==> src/rtl/cordic_pkg.sv <==
// Purpose: shared constants, types and helpers for the CORDIC phase path
//          (phase generator, rotator, downstream restore stage).
// Contents: phase width/constants (degrees x10000), quadrant encoding,
//           folded-sample payload struct, modulo-360 add helper.
package cordic_pkg;

  localparam int unsigned PHASE_W    = 22;
  localparam int unsigned SUM_W      = PHASE_W + 1;
  localparam int unsigned PHASE_FULL = 3_600_000;
  localparam int unsigned Q90        = 900_000;
  localparam int unsigned Q180       = 1_800_000;
  localparam int unsigned Q270       = 2_700_000;

  typedef logic [PHASE_W-1:0] phase_t;

  // Source quadrant carried alongside the rotator pipeline.
  // Restore convention: Q2: cos=-sin_pre, sin=cos_pre
  //                     Q3: cos=-cos_pre, sin=-sin_pre
  //                     Q4: cos= sin_pre, sin=-cos_pre
  typedef enum logic [1:0] {
    QUAD_1 = 2'd0,
    QUAD_2 = 2'd1,
    QUAD_3 = 2'd2,
    QUAD_4 = 2'd3
  } quadrant_t;

  typedef struct packed {
    logic signed [PHASE_W-1:0] phase_pre;
    quadrant_t                 quadrant;
  } fold_t;

  // a + b modulo one turn; both operands must already be in [0, PHASE_FULL).
  function automatic phase_t phase_wrap_add(input phase_t a, input phase_t b);
    logic [SUM_W-1:0] s;
    phase_t           r;
    s = SUM_W'(a) + SUM_W'(b);
    if (s >= SUM_W'(PHASE_FULL)) r = PHASE_W'(s - SUM_W'(PHASE_FULL));
    else                         r = PHASE_W'(s);
    return r;
  endfunction

endpackage

==> src/rtl/cordic_phase_gen_if.sv <==
// Purpose: control/sample bus of the phase generator.
// Signals: enable, freq_word, freq_load, phase_offset, sync_clr (to generator);
//          phase_pre, quadrant_flag, out_valid, step_err (from generator).
// Modports: master = controller side, slave = cordic_phase_gen.
interface cordic_phase_gen_if;
  import cordic_pkg::*;

  logic                      enable;
  phase_t                    freq_word;
  logic                      freq_load;
  phase_t                    phase_offset;
  logic                      sync_clr;
  logic signed [PHASE_W-1:0] phase_pre;
  logic [1:0]                quadrant_flag;
  logic                      out_valid;
  logic                      step_err;

  modport master (
    output enable, freq_word, freq_load, phase_offset, sync_clr,
    input  phase_pre, quadrant_flag, out_valid, step_err
  );

  modport slave (
    input  enable, freq_word, freq_load, phase_offset, sync_clr,
    output phase_pre, quadrant_flag, out_valid, step_err
  );

endinterface

==> src/rtl/cordic_quadrant_fold.sv <==
// Purpose: combinational fold of a phase in [0, PHASE_FULL) into the first
//          quadrant using compares and subtracts only.
// Ports: ph_i (phase in), phase_pre_c_o (phase minus q*Q90), quad_c_o (q).
module cordic_quadrant_fold
  import cordic_pkg::*;
(
  input  phase_t                    ph_i,
  output logic signed [PHASE_W-1:0] phase_pre_c_o,
  output quadrant_t                 quad_c_o
);

  always_comb begin
    quad_c_o      = QUAD_1;
    phase_pre_c_o = signed'(ph_i);
    if (ph_i >= PHASE_W'(Q270)) begin
      quad_c_o      = QUAD_4;
      phase_pre_c_o = signed'(PHASE_W'(ph_i - PHASE_W'(Q270)));
    end else if (ph_i >= PHASE_W'(Q180)) begin
      quad_c_o      = QUAD_3;
      phase_pre_c_o = signed'(PHASE_W'(ph_i - PHASE_W'(Q180)));
    end else if (ph_i >= PHASE_W'(Q90)) begin
      quad_c_o      = QUAD_2;
      phase_pre_c_o = signed'(PHASE_W'(ph_i - PHASE_W'(Q90)));
    end
  end

endmodule

==> src/rtl/cordic_phase_gen.sv <==
// Purpose: phase generator for the CORDIC rotator. Modulo-360 accumulator
//          (stage A), static offset add (stage B), quadrant fold (stage C).
//          Two-cycle latency from the enable edge, one sample per cycle.
// Ports: clk, aresetn (async, active-low),
//        phase_if (slave): enable/freq_word/freq_load/phase_offset/sync_clr in,
//        phase_pre/quadrant_flag/out_valid/step_err out (all registered).
module cordic_phase_gen
  import cordic_pkg::*;
(
  input  logic               clk,
  input  logic               aresetn,
  cordic_phase_gen_if.slave  phase_if
);

  phase_t    step_q, step_d;
  logic      step_err_q, step_err_d;
  phase_t    acc_q, acc_d;
  logic      v_a_q, v_a_d;
  phase_t    ph_q, ph_d;
  logic      v_b_q, v_b_d;
  fold_t     out_q, out_d;
  logic      out_valid_q, out_valid_d;

  phase_t                    off_c;
  logic signed [PHASE_W-1:0] fold_pre_c;
  quadrant_t                 fold_quad_c;

  // Out-of-range offsets are treated as zero so the sum stays one subtract.
  assign off_c = (phase_if.phase_offset >= PHASE_W'(PHASE_FULL)) ? '0
                                                                 : phase_if.phase_offset;

  cordic_quadrant_fold u_fold (
    .ph_i          (ph_q),
    .phase_pre_c_o (fold_pre_c),
    .quad_c_o      (fold_quad_c)
  );

  // Next-state logic for step register and the three pipeline stages.
  always_comb begin
    step_d      = step_q;
    step_err_d  = 1'b0;
    acc_d       = acc_q;
    v_a_d       = phase_if.enable;
    ph_d        = ph_q;
    v_b_d       = v_a_q;
    out_d       = out_q;
    out_valid_d = v_b_q;

    if (phase_if.freq_load) begin
      if (phase_if.freq_word < PHASE_W'(PHASE_FULL)) step_d     = phase_if.freq_word;
      else                                            step_err_d = 1'b1;
    end

    // Accumulate uses the step held before this edge, so a same-cycle load
    // only takes effect on the following enabled cycle.
    if (phase_if.sync_clr)    acc_d = '0;
    else if (phase_if.enable) acc_d = phase_wrap_add(acc_q, step_q);

    if (v_a_q) ph_d = phase_wrap_add(acc_q, off_c);

    if (v_b_q) begin
      out_d.phase_pre = fold_pre_c;
      out_d.quadrant  = fold_quad_c;
    end
  end

  always_ff @(posedge clk or negedge aresetn) begin
    if (!aresetn) begin
      step_q      <= '0;
      step_err_q  <= 1'b0;
      acc_q       <= '0;
      v_a_q       <= 1'b0;
      ph_q        <= '0;
      v_b_q       <= 1'b0;
      out_q       <= '0;
      out_valid_q <= 1'b0;
    end else begin
      step_q      <= step_d;
      step_err_q  <= step_err_d;
      acc_q       <= acc_d;
      v_a_q       <= v_a_d;
      ph_q        <= ph_d;
      v_b_q       <= v_b_d;
      out_q       <= out_d;
      out_valid_q <= out_valid_d;
    end
  end

  assign phase_if.phase_pre     = out_q.phase_pre;
  assign phase_if.quadrant_flag = out_q.quadrant;
  assign phase_if.out_valid     = out_valid_q;
  assign phase_if.step_err      = step_err_q;

endmodule

==> src/flat_wrapper.sv <==
// flat-port wrapper written by rule: the top's interface ports become plain ports
module cordic_phase_gen_flat import cordic_pkg::*;
  (clk, aresetn, phase_if_enable, phase_if_freq_word, phase_if_freq_load, phase_if_phase_offset, phase_if_sync_clr, phase_if_phase_pre, phase_if_quadrant_flag, phase_if_out_valid, phase_if_step_err);
  cordic_phase_gen_if phase_if_i ();
  input  logic clk;
  input  logic aresetn;
  input wire logic [$bits(phase_if_i.enable)-1:0] phase_if_enable;
  input wire logic [$bits(phase_if_i.freq_word)-1:0] phase_if_freq_word;
  input wire logic [$bits(phase_if_i.freq_load)-1:0] phase_if_freq_load;
  input wire logic [$bits(phase_if_i.phase_offset)-1:0] phase_if_phase_offset;
  input wire logic [$bits(phase_if_i.sync_clr)-1:0] phase_if_sync_clr;
  output wire logic [$bits(phase_if_i.phase_pre)-1:0] phase_if_phase_pre;
  output wire logic [$bits(phase_if_i.quadrant_flag)-1:0] phase_if_quadrant_flag;
  output wire logic [$bits(phase_if_i.out_valid)-1:0] phase_if_out_valid;
  output wire logic [$bits(phase_if_i.step_err)-1:0] phase_if_step_err;
  assign phase_if_i.enable = phase_if_enable;
  assign phase_if_i.freq_word = phase_if_freq_word;
  assign phase_if_i.freq_load = phase_if_freq_load;
  assign phase_if_i.phase_offset = phase_if_phase_offset;
  assign phase_if_i.sync_clr = phase_if_sync_clr;
  assign phase_if_phase_pre = phase_if_i.phase_pre;
  assign phase_if_quadrant_flag = phase_if_i.quadrant_flag;
  assign phase_if_out_valid = phase_if_i.out_valid;
  assign phase_if_step_err = phase_if_i.step_err;
  cordic_phase_gen u_core (.clk(clk), .aresetn(aresetn), .phase_if(phase_if_i));
endmodule
==> config.mk <==
export PLATFORM = ihp-sg13g2
export DESIGN_NAME = cordic_phase_gen_flat
export DESIGN_NICKNAME = d
export VERILOG_FILES = /design/src/rtl/cordic_pkg.sv /design/src/rtl/cordic_phase_gen_if.sv /design/src/rtl/cordic_quadrant_fold.sv /design/src/rtl/cordic_phase_gen.sv /design/src/flat_wrapper.sv
export SDC_FILE = /design/constraint.sdc
export NUM_CORES = 1
export LEC_CHECK = 0
export CORE_MARGIN = 20
export CORE_UTILIZATION = 71
export CTS_BUF_LIST = sg13g2_buf_4
export CTS_CLUSTER_SIZE = 7
export DETAILED_ROUTE_END_ITERATION = 10
export DONT_BUFFER_PORTS = 1
export PLACE_DENSITY = 0.95
export REMOVE_ABC_BUFFERS = 1
export SETUP_SLACK_MARGIN = 0.5
export SLEW_MARGIN = 10
export SYNTH_ARGS = -nofsm -noshare
export SYNTH_HDL_FRONTEND = slang
export SYNTH_SLANG_ARGS = --single-unit
==> constraint.sdc <==
create_clock -name clk -period 8 [get_ports clk]
set_clock_uncertainty 0.05 [all_clocks]
set_input_delay 0.8 -clock clk [delete_from_list [all_inputs] [get_ports clk]]
set_output_delay 0.8 -clock clk [all_outputs]
set_load 0.02 [all_outputs]
# Yosys cells after proc, flatten, opt, wreduce, memory -nomap -nowiden
# Cells that the tools add are included.
# totals
word_cells	38
register_bits	94
output_inout_bits	26
input_bits	49
# classes
n_addsub	7
muxes	13
n_reduce_logical	2
order_cmp	7
# op_table
operator	n
$mux W22	8
$sub A22 B22 Y22 const B	3
$add A22 B22 Y23	2
$ge A23 B22 Y1 const B	2
$ge A22 B22 Y1 const B	2
$ge A22 B20 Y1 const B	1
$ge A22 B21 Y1 const B	1
$lt A22 B22 Y1 const B	1
$sub A22 B20 Y22 const B	1
$sub A22 B21 Y22 const B	1
$mux W2	2
$mux W1	3
$reduce_and A2 Y1	1
$reduce_bool A2 Y1	1

# Logic depth before layout (Yosys ltp)
# Gate-level depths: netlist (run 1).
# depth
ltp_word	5
ltp_mapped	22
depth_no_buf	15

# Modules after synthesis
# Synthesis (run 1) repeated with hierarchy kept, for this count alone.
# unflattened
hier_cells	1362
area_unflattened_um2	17843.4
# modules_own_cells
mod	area_each_um2	cells_per_inst	n_inst	seq_area_each_um2
cordic_phase_gen	15864.2	1176	1	4604.9
cordic_quadrant_fold	1979.2	186	1	0.0

# Worst setup path before layout (run 1)
# No wires, ideal clock.
# synth_path
path_kind	input port to flip-flop
startpoint	in phase_if_phase_offset[16]
endpoint	reg u_core.ph_q[14]
path_stages	21
path_buffers	6
setup_slack_ns	4.682
arrival_time_ns	3.145
setup_ns	0.123
required_time_ns	7.827
path_cell_list	buf_2 > nor3_1 > o21ai_1 > and3_1 > buf_8 > nor4_1 > a221oi_1 > buf_4 > a21o_1 > a221oi_1 > nand3b_1 > nor4_2 > a221oi_1 > buf_2 > or3_1 > buf_2 > nand2_2 > buf_8 > nand3_1 > xnor2_1 > a21oi_1
# synth_via
elab_chain_len	5
elab_cells_between_ends	6
classes_between	add/sub: 2; order compare: 2; mux: 2
# synth_lines
item	line_no	rtl
from (decl)	flat_wrapper.sv:10	input wire logic [$bits(phase_if_i.phase_offset)-1:0] phase_if_phase_offset;
$ge A22 B22 Y1	cordic_phase_gen.sv:29	assign off_c = (phase_if.phase_offset >= PHASE_W'(PHASE_FULL)) ? '0
$mux W22 *	cordic_phase_gen.sv:29	
$add A22 B22 Y23 *	cordic_pkg.sv:36	s = SUM_W'(a) + SUM_W'(b);
$sub A22 B22 Y22 or $ge A23 B22 Y1 (tied branches)	cordic_pkg.sv:37	if (s >= SUM_W'(PHASE_FULL)) r = PHASE_W'(s - SUM_W'(PHASE_FULL));
$mux W22 *	cordic_pkg.sv:37	
to (signal assigned)	cordic_phase_gen.sv:82	ph_q <= ph_d;
to (decl)	cordic_phase_gen.sv:19	phase_t ph_q, ph_d;
# Mark *: on every way between the ends. The rest lies on a longest branch, timed or not.
# A chain may end at the register's enable or synchronous reset.

# Worst setup path in the final report (run 1)
# layout_path
startpoint	in phase_if_phase_offset[9]
endpoint	reg u_core.ph_q[10]
# The elaborated chain is that of the path after synthesis.

==> qor.csv, run 1 <==
stage,metric,value,unit
clock_tree,CTS tree,built,
critical_path,worst-path fanout max,12,
grt,total grt overflow,0,
floorplanning,Core Footprint,22500,µm²
floorplanning,Die Ht,193,µm
critical_path,CP startpoint kind,input pin,
timing,Max Transition Viols Final,0,
floorplanning,die area,37300,µm²
pwr,Static Leak,489,nW
floorplanning,die extent in x,193,µm
outcome,failing checks,fanout limit,
drt,Via Count,8606,
critical_path,WP data arrival,3.90,ns
clock_tree,Post-CTS Resized,0,
worst_hold_path,min-delay src,u_core.out_valid_d$_DFF_PN0_,
final_layout,Post-Route Utilization,70.7,%
drt,antenna-violating nets left,0,
job,max cap viols,0,
clock_tree,post-CTS setup buffers,0,
final_layout,Multi-input gate area,10300,µm²
place,Post-DP Area,15600,µm²
clock_tree,CTS Root Cell,buf_4,
drt,Remaining DRCs,0,
critical_path,family with the most delay on the worst path,compound AO/OA/AOI/OAI gates,
drt,First DRT Iteration DRCs,714,
critical_path,CP Data Required Time,8.13,ns
critical_path,CP dominant cell by count,a221oi_1,
timing,fin crit period,3.77,ns
timing,RSZ-0062 raised after global routing,false,
final_layout,fillers,1097,
critical_path,R2R Path End,u_core.acc_q[16]$_DFFE_PN0P_,
logic_synthesis,mapped cell area,16600,µm²
drt,DRT Wirelength,29.6,mm
clock_tree,number of buffers created by CTS,17,
worst_hold_path,min-delay worst type,flop to flop,
timing,max-fanout violation count,1,
drt,WL per Instance,24.1,µm
floorplanning,TAP cells,0,
critical_path,critical path class,input pin to flop,
timing,relative slew slack,80.6,%
pwr,pwr dens,144,nW/µm²
pwr,Max IR drop VDD,1.83,mV
grt,largest net degree at the start of global routing,94,
critical_path,worst-path cell chain,"nand3_1, o21ai_1, and3_1, buf_1, nor4_1, a221oi_1, a21oi_1, a221oi_1, nand3b_1, nor4_2, a221oi_1, or3_1, nand2_2, buf_1, nand3_1, xor2_1, a21oi_1",
floorplanning,Initial Util,73.9,%
place,Port Buffer Count,0,
final_layout,register area,4560,µm²
final_layout,nets,1278,
pwr,Total Power,0.00229,W
logic_synthesis,count of cell types in the netlist,39,
grt,All-Layer GR Usage,10.7,%
clock_tree,Clock Latency Late Sink,0.31,ns
clock_tree,H-tree depth,4,
drt,drt pass-1 iters,5,
timing,Tcrit/Tclk final,47.2,%
logic_synthesis,synthesized area per cell,13.0,µm²
critical_path,Slowest cell on crit path,a221oi_1,
critical_path,crit path capture type,flop,
final_layout,share of post-route cells with drive strength above 1,2.85,%
timing,WHS,0.254,ns
final_layout,final non-filler cell area,15900,µm²
critical_path,max incr delay on CP,0.40,ns
grt,vias in the first global route,7802,
logic_synthesis,Syn Inst Count,1283,
timing,fmax,0.265,GHz
critical_path,Worst Reg-to-Reg Cells,16,
final_layout,Area Growth Syn to Fin,-4.33,%
place,DP HPWL,24.0,mm
critical_path,FF-to-FF setup slack,4.27,ns
floorplanning,Std-Cell Rows,39,
critical_path,Crit path buffers/inverters,2,
clock_tree,Clock Tree Buf Depth,2,
worst_hold_path,WHS Endpoint,u_core.phase_if.out_valid$_DFF_PN0_,
grt,first-pass GRT wire length,47.8,mm
timing,slew of the pin with the lowest slew margin,0.487,ns
timing,final setup fails,0,
critical_path,reg2reg start,u_core.step_q[6]$_DFFE_PN0P_,
clock_tree,clock sink count,93,
grt,initial antenna violation count,0,
clock_tree,Clock Pin Slew Worst Setup and Hold Paths,0.05,ns
final_layout,Antenna Diode Count,0,
timing,final hold violations,0,
place,GPL Wtd Cong,0.514,
clock_tree,CTS Hold Bufs,0,
logic_synthesis,"Seq/Total Area, Yosys",27.4,%
drt,vias per cell,7.00,
floorplanning,top-level port count,75,
logic_synthesis,yosys warns,1,
worst_hold_path,Worst Hold Depth,0,
logic_synthesis,Yosys reg bits,93,
timing,Final TNS setup,0,ns
outcome,outcome,"finished, violations left",
[flip-flops by register name, indices dropped and copies added, names as in the netlist]
name and cells:
u_core.phase_if.out_valid 1, u_core.step_q 22, u_core.phase_if.phase_pre 21, u_core.phase_if.quadrant_flag 2, u_core.ph_q 22, u_core.out_valid_d 1
u_core.acc_q 22, u_core.phase_if.step_err 1, u_core.v_a_q 1
[logic make-up after synthesis]
family	synth area share (%)
xor gates and xnor gates	9.87
buffers and inverters	10.4
muxes	5.37
and+or+nand+nor	29.0
other	0.0437
DFF	27.4
AOI/OAI and AO/OA	17.9
[cell usage in the layout (no fill, tap or decap), types with 34 or more instances in the layout]
cell type,n
a21o_1,35
a21oi_1,101
buf_1,58
dfrbpq_1,93
inv_1,62
mux2_1,47
nand2_1,124
nand3_1,55
nor2_1,144
nor3_1,34
o21ai_1,97
xnor2_1,79
xor2_1,34
[cell type report]
class,instances,area share (%)
clock inverters,3,0.103
multi-input cells,999,65.0
tie cells,1,0.0456
clock buffers,17,1.55
flip-flops and latches,93,28.6
inverters,59,2.02
repair buffers,58,2.65
[report_power, final]
group	switching [W]	total [W]	internal, W
combinational	0.000666	0.00116	0.000490
clock	0.0000938	0.000173	0.0000785
sequential	0.000130	0.000957	0.000827
[cell usage after synthesis, drive strengths merged]
| master | n | share of area (%) |
|---|---|---|
| a21o | 35 | 2.7 |
| a21oi | 106 | 5.9 |
| a221oi | 29 | 2.5 |
| a22oi | 23 | 1.5 |
| and2 | 29 | 1.6 |
| and3 | 16 | 1.2 |
| and4 | 5 | 0.44 |
| buf | 131 | 8.4 |
| dfrbpq | 93 | 27 |
| inv | 59 | 1.9 |
| mux2 | 49 | 5.4 |
| nand2 | 126 | 5.5 |
| nand2b | 26 | 1.4 |
| nand3 | 55 | 3.0 |
| nand3b | 18 | 1.4 |
| nand4 | 26 | 1.7 |
| nor2 | 145 | 6.4 |
| nor2b | 11 | 0.60 |
| nor3 | 38 | 2.2 |
| nor4 | 15 | 1.1 |
| o21ai | 97 | 5.3 |
| or2 | 24 | 1.3 |
| or3 | 7 | 0.53 |
| or4 | 6 | 0.53 |
| tielo | 1 | 0.044 |
| xnor2 | 79 | 6.9 |
| xor2 | 34 | 3.0 |
[layer usage]
metal | routed length, µm | track usage, % | share of wire (%)
Metal2 | 15000 | 28.4 | 51
Metal3 | 11700 | 15.1 | 40
Metal4 | 2850 | 0.980 | 9.6
Metal5 | 63 | 0 | 0.21
[worst max path at each step]
stage                                            start                      endpoint  slack (ns)  cells past startpoint
after global routing      u_core.step_q[6]$_DFFE_PN0P_  u_core.acc_q[16]$_DFFE_PN0P_        3.88                     16
after floorplan               phase_if_phase_offset[9]   u_core.ph_q[10]$_DFFE_PN0P_        4.42                     15
after global placement        phase_if_phase_offset[9]   u_core.ph_q[10]$_DFFE_PN0P_        4.23                     17
final                         phase_if_phase_offset[9]   u_core.ph_q[10]$_DFFE_PN0P_        4.23                     17
after CTS                 u_core.step_q[6]$_DFFE_PN0P_  u_core.acc_q[16]$_DFFE_PN0P_        4.31                     16
after detailed placement      phase_if_phase_offset[9]   u_core.ph_q[10]$_DFFE_PN0P_        3.99                     17
[metrics by stage]
step	worst slack (ns)	std cells
floorplan	4.42	1152
global placement	4.23	1210
detailed placement	3.99	1210
CTS	4.31	1230
global route	3.88	1230
finish	4.23	1230
[worst register-to-register path: cells and delay by family, from the launching register on]
kind            cells  stage delay [ns]
flops               1             0.26
compound gates      6             1.62
simple gates        7             1.14
mux                 1             0.16
buf+inv             2             0.37
Power figures use the tool's default switching activity.
==> run 2, diff against run 1 <==
--- a/config.mk
+++ b/config.mk
@@ -6,12 +6,12 @@
 export NUM_CORES = 1
 export LEC_CHECK = 0
 export CORE_MARGIN = 20
-export CORE_UTILIZATION = 71
+export CORE_UTILIZATION = 60
 export CTS_BUF_LIST = sg13g2_buf_4
 export CTS_CLUSTER_SIZE = 7
 export DETAILED_ROUTE_END_ITERATION = 10
 export DONT_BUFFER_PORTS = 1
-export PLACE_DENSITY = 0.95
+export PLACE_DENSITY = 0.91
 export REMOVE_ABC_BUFFERS = 1
 export SETUP_SLACK_MARGIN = 0.5
 export SLEW_MARGIN = 10
==> constraint.sdc (replaced) <==
create_clock -name clk -period 3.1 [get_ports clk]
set_clock_uncertainty 0.05 [all_clocks]
set_input_delay 0.31 -clock clk [delete_from_list [all_inputs] [get_ports clk]]
set_output_delay 0.31 -clock clk [all_outputs]
set_load 0.02 [all_outputs]
==> qor.csv, run 2 (synthesized netlist as in run 1, its figures left out) <==
stage,metric,value,unit
outcome,outcome,"finished, violations left",
outcome,failing checks,fanout limit,
grt,All-Layer GR Usage,10.7,%
timing,max-fanout violation count,1,
drt,antenna-violating nets left,0,
drt,DRT Wirelength,35.2,mm
place,Port Buffer Count,0,
critical_path,reg2reg start,u_core.step_q[3]$_DFFE_PN0P_,
drt,length of routed wiring on Metal2,17.4,mm
drt,First DRT Iteration DRCs,816,
final_layout,"most common cell after layout, fill and taps aside",buf_1,
timing,fin crit period,3.03,ns
timing,Max Transition Viols Final,0,
final_layout,Area Growth Syn to Fin,8.52,%
floorplanning,top-level port count,75,
drt,vias per cell,6.84,
place,Post-DP Area,15900,µm²
clock_tree,number of buffers created by CTS,17,
pwr,Total Power,0.00671,W
clock_tree,CTS Root Cell,buf_4,
final_layout,Antenna Diode Count,0,
final_layout,nets,1475,
floorplanning,TAP cells,0,
floorplanning,Std-Cell Rows,43,
final_layout,most frequent cells in the layout,"buf_1, nor2_1, nand2_1, o21ai_1, a21oi_1",
critical_path,R2R Path End,u_core.acc_q[10]$_DFFE_PN0P_,
worst_hold_path,min-delay worst type,input pin to flop,
pwr,pwr dens,372,nW/µm²
timing,fmax,0.330,GHz
drt,Metal4 WL post-DR,3.73,mm
final_layout,Layout Cells excl Fill,1427,
pwr,Max IR drop VDD,9.47,mV
drt,Metal3 WL,14.1,mm
clock_tree,clock sink count,93,
place,Post-Place Cells,1239,
place,DP HPWL,24.5,mm
worst_hold_path,min-delay src,phase_if_sync_clr,
clock_tree,Clock Tree Buf Depth,2,
grt,largest net degree at the start of global routing,94,
drt,Remaining DRCs,0,
timing,relative slew slack,86.8,%
floorplanning,Die Ht,206,µm
critical_path,critical path class,flop to flop,
drt,WL per Instance,24.7,µm
drt,Via Count,9763,
place,GPL Wtd Cong,0.519,
critical_path,crit path capture type,flop,
clock_tree,CTS tree,built,
worst_hold_path,WHS Endpoint,u_core.acc_q[7]$_DFFE_PN0P_,
job,max cap viols,0,
critical_path,Worst Reg-to-Reg Cells,20,
timing,final setup fails,0,
critical_path,CP startpoint kind,flop,
timing,Tcrit/Tclk final,97.8,%
clock_tree,H-tree depth,4,
critical_path,worst-path fanout max,6,
worst_hold_path,Worst Hold Depth,1,
floorplanning,die extent in x,206,µm
critical_path,WP data arrival,3.18,ns
floorplanning,Core Footprint,27000,µm²
floorplanning,Initial Util,61.6,%
timing,final hold violations,0,
grt,first-pass GRT wire length,54.4,mm
final_layout,final non-filler cell area,18000,µm²
critical_path,launch point of the critical path,u_core.step_q[3]$_DFFE_PN0P_,
final_layout,Largest regs,"u_core.acc_q: 22 flops, u_core.ph_q: 22 flops, u_core.step_q: 22 flops",
grt,initial antenna violation count,0,
grt,total grt overflow,0,
critical_path,CP Data Required Time,3.25,ns
drt,drt pass-1 iters,5,
grt,vias in the first global route,8712,
final_layout,share of post-route cells with drive strength above 1,10.2,%
clock_tree,Clock Pin Slew Worst Setup and Hold Paths,0.05,ns
floorplanning,die area,42600,µm²
timing,RSZ-0062 raised after global routing,true,
clock_tree,Clock Latency Late Sink,0.31,ns
timing,slew of the pin with the lowest slew margin,0.332,ns
critical_path,FF-to-FF setup slack,0.07,ns
pwr,Static Leak,672,nW
run 2: worst max-delay path by stage:
stage	to	cells after the start	slack (ns)
2_1_floorplan	u_core.acc_q[8]$_DFFE_PN0P_	14	0.003
3_3_place_gp	u_core.ph_q[15]$_DFFE_PN0P_	16	0.06
3_5_place_dp	u_core.ph_q[15]$_DFFE_PN0P_	16	-0.09
4_1_cts	u_core.acc_q[8]$_DFFE_PN0P_	22	0.28
5_1_grt	u_core.acc_q[10]$_DFFE_PN0P_	20	-0.12
6_report	u_core.acc_q[10]$_DFFE_PN0P_	20	0.07
run 2: report_power, final:
group          switching, W  total, W  internal, W
logic               0.00200   0.00374      0.00174
registers          0.000357   0.00250      0.00215
clock network      0.000261  0.000464     0.000203
run 2: cell type report:
cell class	count	area (µm²)
multi-input cells	999	10500
clock buffers	17	247
flip-flops and latches	93	4590
fillers	1305	8950
repair buffers	255	2310
tie cells	1	7.26
clock inverters	3	16.3
inverters	59	321
run 2: critical path: stages (launching register included):
cell      delay (ns)
dfrbpq_2        0.21
a21o_1          0.12
a221oi_1        0.17
buf_2           0.13
a21oi_2         0.07
a21oi_2         0.15
buf_2           0.13
a21oi_2         0.07
a221oi_1        0.15
buf_2           0.13
mux2_2          0.19
a221oi_1        0.18
a221oi_1        0.13
buf_2           0.11
o21ai_1         0.14
buf_2           0.13
o21ai_1         0.15
buf_1           0.12
o21ai_1         0.06
nand4_1         0.17
mux2_1          0.16
run 2: through the flow:
stage | setup TNS, ns | utilization, % | worst slack (ns) | hold WS [ns]
2_1_floorplan | 0 | - | 0.00299 | 0.231
3_3_place_gp | 0 | 58.7 | 0.0577 | 0.243
3_5_place_dp | -0.364 | 58.7 | -0.0896 | 0.245
4_1_cts | 0 | 64.9 | 0.279 | 0.000506
5_1_grt | -0.805 | 66.8 | -0.116 | -0.0137
6_report | 0 | 66.8 | 0.0684 | 0.00585
run 2: layer usage:
metal / part of all wire (%) / GRT usage [%] / vias to the layer above
Metal1: - / - / 4731
Metal2: 49 / 27.9 / 4399
Metal3: 40 / 15.5 / 631
Metal4: 11 / 0.686 / 2
Metal5: 0.011 / 0 / -
run 2: repair_timing:
item	CTS	global route
hold endpoints to repair	2	13
endpoints found under the setup margin	30	32
hold buffers	2	6
resized for setup	82	30
pin swaps	69	57
setup buffers	130	30
==> run 3, diff against run 2 <==
==> constraint.sdc (replaced) <==
create_clock -name clk -period 3.1 [get_ports clk]
set_clock_uncertainty 0.05 [all_clocks]
set_input_delay 0.31 -clock clk [delete_from_list [all_inputs] [get_ports clk]]
set_output_delay 0.31 -clock clk [all_outputs]
set_load 0.05 [all_outputs]
==> qor.csv, run 3 (synthesized netlist as in run 1, its figures left out) <==
stage,metric,value,unit
grt,first-pass GRT wire length,51.8,mm
drt,Remaining DRCs,0,
drt,antenna-violating nets left,0,
worst_hold_path,Worst Hold Depth,1,
final_layout,Layout Cells excl Fill,1385,
final_layout,most frequent cells in the layout,"buf_1, nor2_1, nand2_1, o21ai_1, a21oi_1",
critical_path,Worst Reg-to-Reg Cells,21,
final_layout,register area,4590,µm²
final_layout,"most common cell after layout, fill and taps aside",buf_1,
critical_path,FF-to-FF setup slack,0.13,ns
place,GPL Wtd Cong,0.517,
final_layout,fillers,1330,
clock_tree,number of buffers created by CTS,17,
timing,WHS,0.0103,ns
grt,All-Layer GR Usage,10.2,%
grt,vias in the first global route,8441,
grt,largest net degree at the start of global routing,94,
floorplanning,Initial Util,61.6,%
floorplanning,Std-Cell Rows,43,
critical_path,reg2reg start,u_core.step_q[3]$_DFFE_PN0P_,
drt,Metal3 WL,13.7,mm
job,max cap viols,0,
final_layout,nets,1433,
final_layout,Area Growth Syn to Fin,6.08,%
clock_tree,Clock Latency Late Sink,0.31,ns
worst_hold_path,min-delay worst type,input pin to flop,
timing,slew of the pin with the lowest slew margin,0.316,ns
drt,drt pass-1 iters,5,
critical_path,worst-path fanout max,6,
timing,fin crit period,2.97,ns
floorplanning,Core Footprint,27000,µm²
timing,final setup fails,0,
place,Post-Place Cells,1239,
pwr,Static Leak,688,nW
critical_path,CP startpoint kind,flop,
drt,length of routed wiring on Metal2,16.9,mm
worst_hold_path,min-delay src,phase_if_sync_clr,
clock_tree,clock sink count,93,
final_layout,Antenna Diode Count,0,
pwr,Max IR drop VDD,7.84,mV
grt,initial antenna violation count,0,
timing,fmax,0.336,GHz
floorplanning,top-level port count,75,
worst_hold_path,WHS Endpoint,u_core.acc_q[8]$_DFFE_PN0P_,
timing,RSZ-0062 raised after global routing,true,
critical_path,critical path class,flop to flop,
timing,final hold violations,0,
outcome,outcome,"finished, violations left",
drt,Metal4 WL post-DR,3.04,mm
drt,DRT Wirelength,33.6,mm
drt,Via Count,9472,
critical_path,CP Data Required Time,3.24,ns
clock_tree,H-tree depth,4,
floorplanning,TAP cells,0,
final_layout,share of post-route cells with drive strength above 1,10.1,%
place,DP HPWL,23.8,mm
floorplanning,die area,42600,µm²
critical_path,R2R Path End,u_core.acc_q[9]$_DFFE_PN0P_,
clock_tree,CTS Root Cell,buf_4,
drt,First DRT Iteration DRCs,813,
timing,Max Transition Viols Final,0,
grt,total grt overflow,0,
timing,relative slew slack,87.4,%
final_layout,Multi-input gate area,10600,µm²
critical_path,WP data arrival,3.11,ns
timing,Tcrit/Tclk final,95.9,%
place,Port Buffer Count,0,
critical_path,crit path capture type,flop,
floorplanning,die extent in x,206,µm
pwr,pwr dens,380,nW/µm²
drt,vias per cell,6.84,
clock_tree,Clock Pin Slew Worst Setup and Hold Paths,0.05,ns
clock_tree,Clock Tree Buf Depth,2,
clock_tree,CTS tree,built,
floorplanning,Die Ht,206,µm
timing,max-fanout violation count,1,
final_layout,Largest regs,"u_core.acc_q: 22 flops, u_core.ph_q: 22 flops, u_core.step_q: 22 flops",
drt,WL per Instance,24.3,µm
outcome,failing checks,fanout limit,
==> run 3: changes by cell type in the layout (fill, tap and decap cells not counted), moves of 2 or more <==
cell | before | now
nor3_1 | 28 | 30
nor4_1 | 9 | 7
a21oi_1 | 87 | 89
a21oi_2 | 19 | 17
buf_8 | 15 | 9
nor3_2 | 10 | 8
buf_1 | 193 | 159
nor2_1 | 138 | 135
nor4_2 | 6 | 8
nor2_2 | 7 | 10
==> run 3: how the worst max path moves through the flow <==
| stage | from | end | slack [ns] | cells past startpoint |
|---|---|---|---|---|
| final | u_core.step_q[3]$_DFFE_PN0P_ | u_core.acc_q[9]$_DFFE_PN0P_ | 0.13 | 21 |
| after global routing | u_core.step_q[3]$_DFFE_PN0P_ | u_core.acc_q[16]$_DFFE_PN0P_ | -0.08 | 21 |
| after CTS | u_core.acc_q[2]$_DFFE_PN0P_ | u_core.acc_q[8]$_DFFE_PN0P_ | 0.30 | 19 |
| after detailed placement | u_core.step_q[2]$_DFFE_PN0P_ | u_core.acc_q[13]$_DFFE_PN0P_ | 0.03 | 17 |
| after global placement | phase_if_phase_offset[9] | u_core.ph_q[16]$_DFFE_PN0P_ | 0.06 | 17 |
| after floorplan | u_core.acc_q[6]$_DFFE_PN0P_ | u_core.acc_q[8]$_DFFE_PN0P_ | 0.003 | 14 |
==> run 3: per-stage QoR <==
stage | total power [W] | area, µm² | utilization, % | setup slack, ns | setup TNS (ns)
after floorplan | 0.00491 | 15200 | - | 0.00299 | 0
after global placement | 0.00550 | 15900 | 58.8 | 0.0602 | 0
after global routing | 0.00715 | 17600 | 65.3 | -0.0828 | -0.267
after detailed placement | 0.00561 | 15900 | 58.8 | 0.0347 | 0
final | 0.00670 | 17600 | 65.3 | 0.128 | 0
after CTS | 0.00637 | 17000 | 63.0 | 0.305 | 0
==> run 3: worst max-delay path: stages, from the launching register on <==
cell and delay, ns:
dfrbpq_2 0.20, buf_2 0.09, and3_1 0.14, a221oi_1 0.04, buf_2 0.11, a21oi_2 0.09, a21oi_2 0.13, o21ai_1 0.23
a221oi_1 0.14, buf_2 0.12, mux2_2 0.15, buf_1 0.08, nand2_1 0.06, a221oi_1 0.28, o21ai_1 0.17, buf_2 0.13
o21ai_1 0.22, buf_1 0.13, xnor2_1 0.10, nor2_2 0.05, xnor2_1 0.10, nor2_1 0.05
==> run 3: area by class of cell <==
type                            count  area share, %
Clock buffer                       17           1.40
Clock inverter                      3         0.0926
Inverter                           59           1.83
Multi-Input combinational cell    999           59.8
Sequential cell                    93           26.0
Tie cell                            1         0.0412
Timing Repair Buffer              213           10.8
==> run 3: metal layers <==
layer	vias up	share of wire, %	track usage (%)
Metal1	4651	-	-
Metal3	563	41	15.2
Metal5	-	0.060	0
Metal2	4254	50	26.4
Metal4	4	9.1	0.380
==> run 3: report_power, final <==
group	switching, W	internal, W
Combinational	0.00195	0.00165
Sequential	0.000491	0.00215
Clock	0.000262	0.000203
==> run 3: timing repair <==
action,in CTS,in global routing
pin swaps,66,54
resized for setup,64,41
hold endpoints to repair,3,7
setup endpoints to repair,30,30
setup buffers,71,48
hold buffers,3,4
